===== src/rtl/matrix_pkg.sv =====
// Shared types and defaults for the byte-matrix fill/readout path.
package matrix_pkg;

  localparam int DATA_W_DEF = 8;
  localparam int DIM_DEF    = 4;
  localparam int IDX_W_DEF  = $clog2(DIM_DEF);

  typedef enum logic [1:0] {
    IDLE   = 2'd0,
    STREAM = 2'd1,
    DONE   = 2'd2
  } state_t;

  typedef logic [DATA_W_DEF-1:0] elem_t;
  typedef logic [IDX_W_DEF-1:0]  idx_t;

endpackage


===== src/rtl/matrix_index_counter.sv =====
// Row/column walker for matrix readout; order is latched on clear.
module matrix_index_counter #(
  parameter  int DIM   = 4,
  localparam int IDX_W = $clog2(DIM)
) (
  input  logic             clk,
  input  logic             rst,
  input  logic             clear,
  input  logic             advance,
  input  logic             col_major,
  output logic [IDX_W-1:0] row,
  output logic [IDX_W-1:0] col,
  output logic             last
);

  localparam logic [IDX_W-1:0] IDX_MAX = IDX_W'(DIM - 1);
  localparam logic [IDX_W-1:0] IDX_ONE = IDX_W'(1);

  logic mode_cm;

  // DIM is a power of two, so the fast index wraps to 0 on its own.
  always_ff @(posedge clk or posedge rst) begin
    if (rst) begin
      row     <= '0;
      col     <= '0;
      mode_cm <= 1'b0;
    end else if (clear) begin
      row     <= '0;
      col     <= '0;
      mode_cm <= col_major;
    end else if (advance) begin
      if (mode_cm) begin
        row <= row + IDX_ONE;
        if (row == IDX_MAX) col <= col + IDX_ONE;
      end else begin
        col <= col + IDX_ONE;
        if (col == IDX_MAX) row <= row + IDX_ONE;
      end
    end
  end

  assign last = (row == IDX_MAX) && (col == IDX_MAX);

endmodule


===== src/rtl/matrix_stream_reader.sv =====
// Matrix storage plus valid/ready streamer with running byte checksum.
// Optional column-major ordering: define MATRIX_READER_COLMAJOR_EN.
//
// state  | meaning
// IDLE   | storage writable, waiting for start
// STREAM | presenting elements, advancing on each handshake
// DONE   | one-cycle done pulse, start ignored
module matrix_stream_reader
  import matrix_pkg::*;
#(
  parameter  int DATA_W = DATA_W_DEF,
  parameter  int DIM    = DIM_DEF,
  localparam int IDX_W  = $clog2(DIM)
) (
  input  logic              clk,
  input  logic              rst,
  input  logic              wr_en,
  input  logic [IDX_W-1:0]  wr_row,
  input  logic [IDX_W-1:0]  wr_col,
  input  logic [DATA_W-1:0] wr_data,
  input  logic              start,
`ifdef MATRIX_READER_COLMAJOR_EN
  input  logic              col_major,
`endif
  output logic              out_valid,
  input  logic              out_ready,
  output logic [DATA_W-1:0] out_data,
  output logic [IDX_W-1:0]  out_row,
  output logic [IDX_W-1:0]  out_col,
  output logic              out_last,
  output logic              busy,
  output logic              done,
  output logic [DATA_W-1:0] checksum
);

  state_t state_q, state_d;

  logic [DATA_W-1:0] mem [DIM][DIM];
  logic [IDX_W-1:0]  row, col;
  logic              last_idx;
  logic              start_acc;
  logic              hs;
  logic              col_major_sel;

`ifdef MATRIX_READER_COLMAJOR_EN
  assign col_major_sel = col_major;
`else
  assign col_major_sel = 1'b0;
`endif

  assign start_acc = (state_q == IDLE) && start;
  assign hs        = out_valid && out_ready;

  always_ff @(posedge clk or posedge rst) begin
    if (rst) state_q <= IDLE;
    else     state_q <= state_d;
  end

  always_comb begin
    state_d = state_q;
    unique case (state_q)
      IDLE:    if (start) state_d = STREAM;
      STREAM:  if (hs && last_idx) state_d = DONE;
      DONE:    state_d = IDLE;
      default: state_d = IDLE;
    endcase
  end

  matrix_index_counter #(.DIM(DIM)) u_idx (
    .clk       (clk),
    .rst       (rst),
    .clear     (start_acc),
    .advance   (hs),
    .col_major (col_major_sel),
    .row       (row),
    .col       (col),
    .last      (last_idx)
  );

  // Start wins over a coincident write; writes outside IDLE are dropped.
  always_ff @(posedge clk or posedge rst) begin
    if (rst) begin
      for (int r = 0; r < DIM; r++)
        for (int c = 0; c < DIM; c++)
          mem[r][c] <= '0;
    end else if ((state_q == IDLE) && wr_en && !start) begin
      mem[wr_row][wr_col] <= wr_data;
    end
  end

  always_ff @(posedge clk or posedge rst) begin
    if (rst)            checksum <= '0;
    else if (start_acc) checksum <= '0;
    else if (hs)        checksum <= checksum + out_data;
  end

  // Storage is frozen during STREAM, so a direct read stays stable under stall.
  assign out_valid = (state_q == STREAM);
  assign busy      = (state_q == STREAM);
  assign done      = (state_q == DONE);
  assign out_data  = out_valid ? mem[row][col] : '0;
  assign out_row   = row;
  assign out_col   = col;
  assign out_last  = out_valid && last_idx;

endmodule

===== config.mk =====
export PLATFORM = ihp-sg13g2
export DESIGN_NAME = matrix_stream_reader
export DESIGN_NICKNAME = d
export VERILOG_FILES = /design/src/rtl/matrix_pkg.sv /design/src/rtl/matrix_index_counter.sv /design/src/rtl/matrix_stream_reader.sv
export SDC_FILE = /design/constraint.sdc
export NUM_CORES = 1
export LEC_CHECK = 0
export ABC_AREA = 0
export BUFFER_PORTS_ARGS = -buffer_cell sg13g2_buf_2
export CAP_MARGIN = 5
export CORE_AREA = 20 20 200 158
export DETAILED_ROUTE_END_ITERATION = 6
export DIE_AREA = 0 0 220 178
export PLACE_DENSITY_LB_ADDON = 0.25
export RECOVER_POWER = 50
export SKIP_LAST_GASP = 1
export SLEW_MARGIN = 20
export SYNTH_ARGS = -nofsm -noshare
export SYNTH_HDL_FRONTEND = slang
export SYNTH_SLANG_ARGS = --single-unit

===== constraint.sdc =====
create_clock -name clk -period 3.07 [get_ports clk]
set_input_delay 0.4605 -clock clk [delete_from_list [all_inputs] [get_ports clk]]
set_output_delay 0.4605 -clock clk [all_outputs]
set_load 0.05 [all_outputs]

# --- Word level (Yosys, flattened, before mapping) ---
# Cells that the tools add are included.
classes:
  eq_ne: 6
  bitwise: 4
  muxes: 22
  n_reduce_logical: 15
  n_lt_le_gt_ge: 6
  add_sub_neg: 3
op_table:
  columns: ["op", "n"]
  rows:
  - ["128-bit bitwise mux", 1]
  - ["32-bit two-way mux", 3]
  - ["32-bit binary-select mux with 2-bit select", 1]
  - ["32-bit demux with 2-bit select", 1]
  - ["8-bit two-way mux", 6]
  - ["8-bit binary-select mux with 2-bit select", 1]
  - ["8-bit demux with 2-bit select", 1]
  - ["2-bit two-way mux", 7]
  - ["3-bit >= comparator (second input constant)", 4]
  - ["2-bit inverter with 3-bit output", 4]
  - ["1-bit logical AND", 9]
  - ["8-bit adder", 1]
  - ["2-bit equality test (second input constant)", 3]
  - ["3-bit by 1-bit < comparator with 1-bit output (second input constant)", 2]
  - ["2-bit by 1-bit adder with 2-bit output (second input constant)", 2]
  - ["2-bit case mux with 2 select lines", 1]
  - ["2-bit AND reduction", 2]
  - ["2-bit nonzero test", 2]
  - ["2-bit by 1-bit equality test with 1-bit output (second input constant)", 1]
  - ["2-bit logical NOT", 1]
  - ["2-bit by 1-bit inequality test with 1-bit output (second input constant)", 1]
  - ["2-bit inequality test (second input constant)", 1]
  - ["1-bit logical NOT", 1]
totals:
  input_bits: 17
  output_inout_bits: 24
  wordCells: 76
  register_bits: 142

# --- Depth between registers and ports, before layout ---
# Gate-level depths: netlist of run 1.
depth:
  ltp_word: 11
  depth_mapped: 14
  mapped_depth_nobuf: 11

# --- Hierarchy ---
# Synthesis of run 1 repeated with hierarchy kept, for this count alone.
unflattened:
  cells_unflattened: 537
  hier_area_um2: 12929.3
by_module_without_submodules:
  columns: ["module", "area_each_um2", "cells_each", "n_inst"]
  rows:
  - ["matrix_stream_reader", 12446.7, 510, 1]
  - ["matrix_index_counter", 482.6, 27, 1]

# --- Worst setup path before layout of run 1 ---
# No wires, ideal clock.
synth_timing:
  kind: "register to register"
  start: "register u_idx.row[0]"
  end: "register checksum[7]"
  arrival_time_ps: 1959
  synth_period_minus_slack_ps: 2082
  required_ps: 2948
  path_stages_with_launch: 14
  slack_ps: 988
  cell_sequence: "dfrbpq_1 buf_16 buf_16 mux4_1 mux4_1 and2_1 buf_1 nor2_1 nand2b_1 o21ai_1 or2_1 or4_1 o21ai_1 nor2b_1"
synth_via:
  elab_chain_cells: 11
synth_rtl:
  columns: ["element", "line", "source"]
  rows:
  - ["start: declaration", "matrix_index_counter.sv:11", "output logic [IDX_W-1:0] row,"]
  - ["start signal: assignment", "matrix_index_counter.sv:33", "row <= row + IDX_ONE;"]
  - ["start signal: assignment", "matrix_index_counter.sv:37", "if (col == IDX_MAX) row <= row + IDX_ONE;"]
  - ["2-bit inverter with 3-bit output (not written as such)", "matrix_stream_reader.sv:101", "assign out_data = out_valid ? mem[row][col] : '0;"]
  - ["32-bit binary-select mux with 2-bit select", "matrix_stream_reader.sv:101", null]
  - ["32-bit two-way mux (not written as such) (2 in series)", "matrix_stream_reader.sv:101", null]
  - ["8-bit binary-select mux with 2-bit select", "matrix_stream_reader.sv:101", null]
  - ["8-bit two-way mux (not written as such) (2 in series)", "matrix_stream_reader.sv:101", null]
  - ["8-bit two-way mux", "matrix_stream_reader.sv:101", null]
  - ["net out_data[6]", "matrix_stream_reader.sv:27", "output logic [DATA_W-1:0] out_data,"]
  - ["8-bit adder", "matrix_stream_reader.sv:94", "else if (hs) checksum <= checksum + out_data;"]
  - ["8-bit two-way mux", "matrix_stream_reader.sv:94", null]
  - ["8-bit two-way mux", "matrix_stream_reader.sv:93", "else if (start_acc) checksum <= '0;"]
  - ["end signal: assignment", "matrix_stream_reader.sv:94", null]
  - ["end: declaration", "matrix_stream_reader.sv:33", "output logic [DATA_W-1:0] checksum"]
# The timed path passes the listed nets, and every way through them passes these cells. The select of a mux whose other input is x is not followed.
# A chain may end at the register's enable or synchronous reset.

# --- Worst setup path in the final report of run 1 ---
layout_timing:
  start: "register u_idx.row[0]"
  end: "output port out_data[5]"
layout_via:
  elab_chain_cells: 8
layout_rtl:
  columns: ["element", "line"]
  rows:
  - ["2-bit inverter with 3-bit output (not written as such)", "matrix_stream_reader.sv:101"]
  - ["32-bit binary-select mux with 2-bit select", "matrix_stream_reader.sv:101"]
  - ["32-bit two-way mux (not written as such) (2 in series)", "matrix_stream_reader.sv:101"]
  - ["8-bit binary-select mux with 2-bit select", "matrix_stream_reader.sv:101"]
  - ["8-bit two-way mux (not written as such) (2 in series)", "matrix_stream_reader.sv:101"]
  - ["8-bit two-way mux", "matrix_stream_reader.sv:101"]
  - ["end: declaration", "matrix_stream_reader.sv:27"]
# Every way passes these cells. The select of a mux whose other input is x is not followed.

==> flow_summary_export.csv, run 1 <==
group,metric,value,unit
run_status,status,"complete, but fails checks",
run_status,violations,"max-fanout violations",
die,die_h,178,um
logic_synthesis,synth.most_common_cell,"dfrbpq_1",
die,die_x,220,um
drt,drt_iter0_markers,190,
drt,wl_metal2,11900,um
clock_tree,htreeDepth,5,
die,die_area,39200,um^2
timing,timing.hold.ws,0.301,ns
die,fp-row-count,35,
timing,fin_crit_sh,80.4,%
logic_synthesis,yosysTopAreaCellShare,54.1,%
power_and_ir_drop,p_per_area,460,nW/um^2
drt,avgViaCountPerCell,6.95,
die,io_pins,41,
logic_synthesis,syn-num-nets,541,
logic_synthesis,synthTopCellsByArea,"dfrbpq_1 54%, mux2_1 19%, mux4_1 11%",
clock_tree,root_buffer,"buf_8",
drt,routed-wl-metal4,251,um
min_path,hold_class,"in -> reg",
timing,finClkSkew,0.00691,ns
die,tap_cells,0,
logic_synthesis,synth_simple_gate_area_share,7.33,%
timing,fmax,405,MHz
worst_setup_path,crit_buf_inv,3,
worst_setup_path,cpLargestDelayFamily,"buffers and inverters",
logic_synthesis,synth_comb_area_leader,"multiplexers",
logic_synthesis,synthMuxAreaShare,29.9,%
logic_synthesis,synth_area,12800,um^2
clock_tree,clk_pin_slew,0.03,ns
die,core_area,23800,um^2
grt,grt_pass1_wl,37200,um
logic_synthesis,synth-seq-cells,142,
timing,worst_pin_slew,0.528,ns
die,initial_core_util,54.1,%
flow_run,drv_cap,0,
worst_setup_path,cp_slowest_stage_delay,0.34,ns
timing,drv_fanout,1,
drt,firstDrtPassIters,4,
worst_setup_path,critical_path_class,"reg -> out",
grt,grt_max_degree,17,
timing,min_period,2.47,ns
worst_setup_path,r2r-start,"u_idx.row[0]$_DFFE_PP0P_",
placement,gp_congestion,0.482,
logic_synthesis,yosysWarnings,1,
final_layout,syn_to_final_growth,14.7,%
clock_tree,hold_buffers,0,
logic_synthesis,synth_xor_area_share,0.791,%
drt,wl_metal3,12100,um
final_layout,n_antenna_cell,0,
drt,routed_wirelength,24200,um
logic_synthesis,netlist_instances,524,
grt,overflow,0,
drt,antenna_left,0,
clock_tree,cts_made_buffers,49,
placement,port_buffers,40,
clock_tree,max-clock-path-buffers,3,
placement,hpwlAfterDp,17200,um
logic_synthesis,synth_compound_area_share,2.72,%
logic_synthesis,avgSynthCellArea,24.5,um^2
worst_setup_path,crit_path_start,"u_idx.row[0]$_DFFE_PP0P_",
timing,hold_violations,0,
clock_tree,cts_tree,"built",
worst_setup_path,r2r_slack,0.71,ns
grt,grt.total_usage,8.44,%
worst_setup_path,path_max_fanout,7,
drt,drc_errors,0,
timing,setup_tns,0,ns
worst_setup_path,critPathCaptureType,"output port",
clock_tree,insertion_delay,0.37,ns
logic_synthesis,yosys.area.top_type,"dfrbpq_1",
clock_tree,clock_sinks,142,
timing,finalSetupViolations,0,
worst_setup_path,start_kind,"flip-flop",
power_and_ir_drop,leakage,0.680,uW
clock_tree,cts_setup_buffers,0,
final_layout,drive_above_1_share,14.1,%
drt,drt-wirelength-per-cell,37.5,um
grt,first_global_vias,5000,
logic_synthesis,ys_seq_area_share,54.1,%
logic_synthesis,ys_types,37,
min_path,min_from,"wr_data[2]",
drt,highest_layer,"Metal4",
logic_synthesis,synth-main-ff-cell,"dfrbpq_1",
logic_synthesis,synth_common_cells,"142 x dfrbpq_1, 134 x mux2_1, 40 x buf_1",
grt,antenna_found_initial,0,
power_and_ir_drop,ir_drop,5190,uV
clock_tree,cts_resized,0,
drt,vias,4495,
timing,slew_viol_final,0,
final_layout,fin_nets,652,
timing,rsz0062_at_grt,"false",
worst_setup_path,cp_cell_sequence,"buf_1 -> buf_1 -> mux4_1 -> mux4_1 -> and2_1 -> buf_2",
worst_setup_path,cp.arrival,2.01,ns
worst_setup_path,required,2.61,ns
timing,relSlewSlack,79.0,%
worst_setup_path,cp_slowest_cell,"dfrbpq_1",
-- final cells by class --
class                           count  area, um^2
Inverter                           15        85.3
Clock inverter                     14        76.2
Timing Repair Buffer              113         882
Fill cell                        1078        9020
Clock buffer                       49        1500
Sequential cell                   142        6960
Multi-Input combinational cell    314        5230
-- worst paths after layout --
| check | end | cells past startpoint |
|---|---|---|
| worst max-delay path | out_data[5] | 6 |
| worst min-delay path | mem[114]$_DFFE_PP0P_ | 2 |
| worst min register to register | checksum[0]$_DFFE_PP0P_ | 1 |
| min in group asynchronous | mem[101]$_DFFE_PP0P_ | 2 |
| max in group asynchronous | mem[19]$_DFFE_PP0P_ | 6 |
| worst max register to register | checksum[7]$_DFFE_PP0P_ | 11 |
-- power breakdown --
part | internal, uW | switching, uW | total [uW]
sequential | 2930 | 158 | 3090
clock | 1560 | 689 | 2250
combinational | 794 | 642 | 1440
-- cell families after synthesis --
logic type	count (synthesis)
buffers and inverters	68
flip-flops	142
XOR/XNOR	7
AO/OA/AOI/OAI	35
AND/OR/NAND/NOR	101
multiplexers	171
-- cells in the final DEF (no fill, tap or decap), drive strengths merged --
master,synthesis,layout
a22oi,4,4
nand2b,9,9
xnor2,3,3
nand4,3,3
a221oi,2,2
o21ai,17,17
nor2,24,24
mux2,134,134
nor2b,8,8
nand2,15,15
a21o,2,2
nand3b,8,8
or4,2,2
dfrbpq,142,142
and3,2,2
nor4,2,2
nand3,7,7
or3,3,3
buf,53,162
or2,3,3
mux4,37,37
inv,15,29
and2,8,8
a21oi,10,10
nor3,7,7
xor2,4,4
-- metal layers --
metal   vias to the layer above  global-route usage, %
Metal1                     2267                      -
Metal5                        -                      0
Metal2                     2165                   19.0
Metal3                       63                   15.2
Metal4                        0                      0
-- per-stage QoR --
| step | utilization, % | power, uW | instance area (um^2) | cells | setup slack, ns |
|---|---|---|---|---|---|
| global route | 62.0 | 6970 | 14700 | 647 | 0.491 |
| floorplan | - | 4330 | 12900 | 524 | 0.988 |
| detailed placement | 55.5 | 4560 | 13200 | 584 | 0.760 |
| CTS | 62.1 | 6790 | 14800 | 647 | 0.586 |
| global placement | 55.5 | 4530 | 13200 | 584 | 0.810 |
| finish | 62.0 | 6770 | 14700 | 647 | 0.603 |
-- sequential cells by signal (all words and copies together), names as in the netlist --
| name | flops |
|---|---|
| checksum | 8 |
| mem | 128 |
| u_idx.col | 2 |
| state_q | 2 |
| u_idx.row | 2 |
(Power assumes the default switching activity.)
==> run 2: changes to the inputs <==
--- a/config.mk
+++ b/config.mk
@@ -5,12 +5,12 @@
 export SDC_FILE = /design/constraint.sdc
 export NUM_CORES = 1
 export LEC_CHECK = 0
-export ABC_AREA = 0
+export ABC_AREA = 1
 export BUFFER_PORTS_ARGS = -buffer_cell sg13g2_buf_2
 export CAP_MARGIN = 5
-export CORE_AREA = 20 20 200 158
+export CORE_AREA = 20 20 198 157
 export DETAILED_ROUTE_END_ITERATION = 6
-export DIE_AREA = 0 0 220 178
+export DIE_AREA = 0 0 218 177
 export PLACE_DENSITY_LB_ADDON = 0.25
 export RECOVER_POWER = 50
 export SKIP_LAST_GASP = 1
==> constraint.sdc (replaced) <==
create_clock -name clk -period 2.03 [get_ports clk]
set_input_delay 0.3045 -clock clk [delete_from_list [all_inputs] [get_ports clk]]
set_output_delay 0.3045 -clock clk [all_outputs]
set_load 0.05 [all_outputs]
==> flow_summary_export.csv, run 2 <==
group,metric,value,unit
grt,use_metal4,0.104,%
final_layout,n_antenna_cell,0,
drt,vias,6473,
placement,gp_congestion,0.525,
final_layout,final_common_cell,"nand2_1",
die,initial_core_util,53.5,%
worst_setup_path,crit_buf_inv,6,
clock_tree,insertion_delay,0.37,ns
drt,antenna_left,0,
logic_synthesis,synth_area,12600,um^2
worst_setup_path,required,1.73,ns
logic_synthesis,synth.most_common_cell,"nand2_1",
clock_tree,root_buffer,"buf_8",
logic_synthesis,netlist_instances,804,
timing,slew_viol_final,0,
worst_setup_path,critical_path_class,"reg -> out",
power_and_ir_drop,p_comb_share,26.7,%
die,die_area,38600,um^2
power_and_ir_drop,p_clk_share,30.3,%
min_path,min_from,"wr_data[0]",
die,core_area,23500,um^2
final_layout,syn_to_final_growth,22.1,%
min_path,hold_path_end,"mem[104]$_DFFE_PP0P_",
final_layout,largest_reg_flops,128,
drt,drt_iter0_markers,392,
placement,port_buffers,40,
timing,fin_crit_sh,95.4,%
clock_tree,clock_sinks,142,
power_and_ir_drop,p_per_area,734,nW/um^2
logic_synthesis,synth-seq-cells,142,
logic_synthesis,yosys.area.top_type,"dfrbpq_1",
timing,finClkSkew,0.0149,ns
drt,avgViaCountPerCell,6.54,
timing,finalSetupViolations,0,
logic_synthesis,ys_seq_area_share,55.4,%
grt,overflow,0,
die,die_h,177,um
flow_run,drv_cap,0,
grt,gr-usage-metal2,24.7,%
clock_tree,htreeDepth,5,
power_and_ir_drop,power.share.switching,28.7,%
final_layout,largest-register,"mem",
timing,hold_violations,0,
die,io_pins,41,
min_path,hold_depth,3,
worst_setup_path,path_max_fanout,8,
die,die_x,218,um
worst_setup_path,path_common_cell,"buf_8",
clock_tree,hold_buffers,0,
power_and_ir_drop,intPower,8030,uW
die,tap_cells,0,
worst_setup_path,cp_slowest_stage_delay,0.27,ns
drt,drt-wirelength-per-cell,29.4,um
worst_setup_path,r2r_slack,0.12,ns
drt,routed_wirelength,29100,um
worst_setup_path,critPathCaptureType,"output port",
clock_tree,max-clock-path-buffers,3,
power_and_ir_drop,leakage,0.621,uW
grt,grt.total_usage,10.1,%
clock_tree,cts_made_buffers,49,
timing,fmax,516,MHz
logic_synthesis,yosysTopAreaCellShare,55.4,%
clock_tree,cts_tree,"built",
grt,grt_pass1_wl,44600,um
final_layout,final_cell_mix,"185 x nand2_1, 159 x o21ai_1, 140 x dfrbpq_1",
worst_setup_path,start_kind,"flip-flop",
die,fp-row-count,35,
drt,drc_errors,0,
placement,place_ws,-0.0525,ns
logic_synthesis,syn-num-nets,821,
timing,drv_fanout,1,
logic_synthesis,synthTopCellsByArea,"dfrbpq_1 55%, o21ai_1 11%, nand2_1 11%",
run_status,status,"complete, but fails checks",
logic_synthesis,synth-main-ff-cell,"dfrbpq_1",
timing,fin_ws,0.0924,ns
worst_setup_path,r2r-start,"u_idx.row[0]$_DFFE_PP0P_",
final_layout,largestRegisters,"mem: 128 flops, checksum: 8 flops",
worst_setup_path,cpLargestDelayFamily,"buffers and inverters",
timing,relSlewSlack,88.5,%
power_and_ir_drop,ir_drop,15200,uV
placement,place_area,13400,um^2
clock_tree,clk_pin_slew,0.02,ns
timing,worst_pin_slew,0.289,ns
min_path,hold_class,"in -> reg",
timing,rsz0062_at_grt,"true",
worst_setup_path,cp.arrival,1.63,ns
worst_setup_path,cp_slowest_cell,"dfrbpq_2",
logic_synthesis,ys_types,26,
worst_setup_path,rr_endpoint,"checksum[7]$_DFFE_PP0P_",
power_and_ir_drop,p_seq_share,42.9,%
grt,top_usage_layer,"Metal2",
timing,min_period,1.94,ns
grt,antenna_found_initial,0,
grt,grt_max_degree,17,
final_layout,fin_nets,994,
worst_setup_path,ff2ff_path_depth,22,
logic_synthesis,yosysWarnings,1,
worst_setup_path,cp_cell_sequence,"nor2_2 -> buf_8 -> buf_16 -> buf_8 -> buf_8 -> a22oi_1 -> o21ai_1 -> a22oi_1 -> nand3_1 -> nand2_2 -> inv_2 -> buf_8",
final_layout,fin_area,15300,um^2
drt,firstDrtPassIters,4,
placement,hpwlAfterDp,21700,um
grt,first_global_vias,6349,
final_layout,drive_above_1_share,17.2,%
logic_synthesis,avgSynthCellArea,15.6,um^2
power_and_ir_drop,p_switching,3230,uW
run_status,violations,"max-fanout violations",
logic_synthesis,synth_common_cells,"195 x nand2_1, 159 x o21ai_1, 142 x dfrbpq_1",
grt,grt_util_metal3,16.5,%
[run 2: cell types whose count changed after synthesis, sizes merged, moves of 7 or more]
cell,before,now
mux4,37,0
nand3,7,26
nand2,15,210
nor2,24,68
buf,53,42
nand3b,8,0
mux2,134,0
inv,15,45
a22oi,4,20
o21ai,17,159
nand2b,9,32
a21oi,10,23
and2,8,1
[run 2: worst max-delay path by stage]
stage	from	end	slack, ns	cells past startpoint
2_1_floorplan	u_idx.row[0]$_DFFE_PP0P_	checksum[7]$_DFFE_PP0P_	-0.05	24
3_3_place_gp	u_idx.row[0]$_DFFE_PP0P_	checksum[7]$_DFFE_PP0P_	0.01	23
4_1_cts	u_idx.row[0]$_DFFE_PP0P_	out_data[7]	0.00003	12
6_report	u_idx.row[0]$_DFFE_PP0P_	out_data[7]	0.09	12
5_1_grt	u_idx.row[0]$_DFFE_PP0P_	checksum[7]$_DFFE_PP0P_	-0.04	24
3_5_place_dp	u_idx.row[0]$_DFFE_PP0P_	checksum[7]$_DFFE_PP0P_	-0.05	23
[run 2: repair_timing]
action | CTS | global route
resized for setup | 13 | 50
endpoints found under the hold margin | 0 | 0
setup buffers | 1 | 8
gates cloned | 0 | 0
pin swaps | 0 | 12
endpoints found under the setup margin | 8 | 9
[run 2: worst register-to-register path, stage by stage, from the launching register on]
cell	delay, ns
dfrbpq_2	0.27
nor2_2	0.08
buf_1	0.10
nand2_1	0.05
o21ai_1	0.06
o21ai_1	0.13
nand2_2	0.09
nor2_2	0.11
nor2_2	0.08
xnor2_1	0.13
nand2_2	0.06
nand2_2	0.06
nand2_2	0.04
nand2_2	0.07
nand2_2	0.04
nand2_2	0.07
nand2_2	0.05
nand2_2	0.06
nand2_2	0.05
nand2_2	0.05
nand2_2	0.03
nand3_1	0.09
nand2_2	0.04
[run 2: routing by layer]
layer,routed length [um],up-vias
Metal5,6,-
Metal1,-,3131
Metal2,14200,3080
Metal4,1360,2
Metal3,13600,260
[run 2: final cells by class]
| cell class | count | area [um^2] |
|---|---|---|
| clock inverter | 14 | 76.2 |
| inverter | 45 | 274 |
| fill | 1134 | 8160 |
| timing repair buffer | 164 | 1530 |
| clock buffer | 49 | 1500 |
| sequential | 142 | 6960 |
| multi-input combinational | 575 | 5000 |
[run 2: power by group through the flow]
stage / clock, uW / combinational (uW) / sequential [uW]
global route: 3540 / 3250 / 4870
finish: 3410 / 3010 / 4830
detailed placement: 0 / 2640 / 4850
global placement: 0 / 2580 / 4840
CTS: 3400 / 2720 / 4830
floorplan: 0 / 1770 / 4920
[run 2: per-stage QoR]
step	std cells	util [%]	setup TNS (ns)	power [uW]	hold slack [ns]
5_1_grt	989	65.3	-0.0612	11700	0.180
3_3_place_gp	917	57.0	0	7420	0.275
4_1_cts	981	64.0	0	10900	0.168
3_5_place_dp	917	57.0	-0.0525	7490	0.280
2_1_floorplan	804	-	-0.0460	6680	0.266
6_report	989	65.3	0	11300	0.177
[run 2: logic make-up after synthesis]
family,after synthesis,synth area share [%]
compound gates,206,15.3
xor+xnor,6,0.693
buf+inv,87,5.75
flops,142,55.4
simple gates,363,22.9
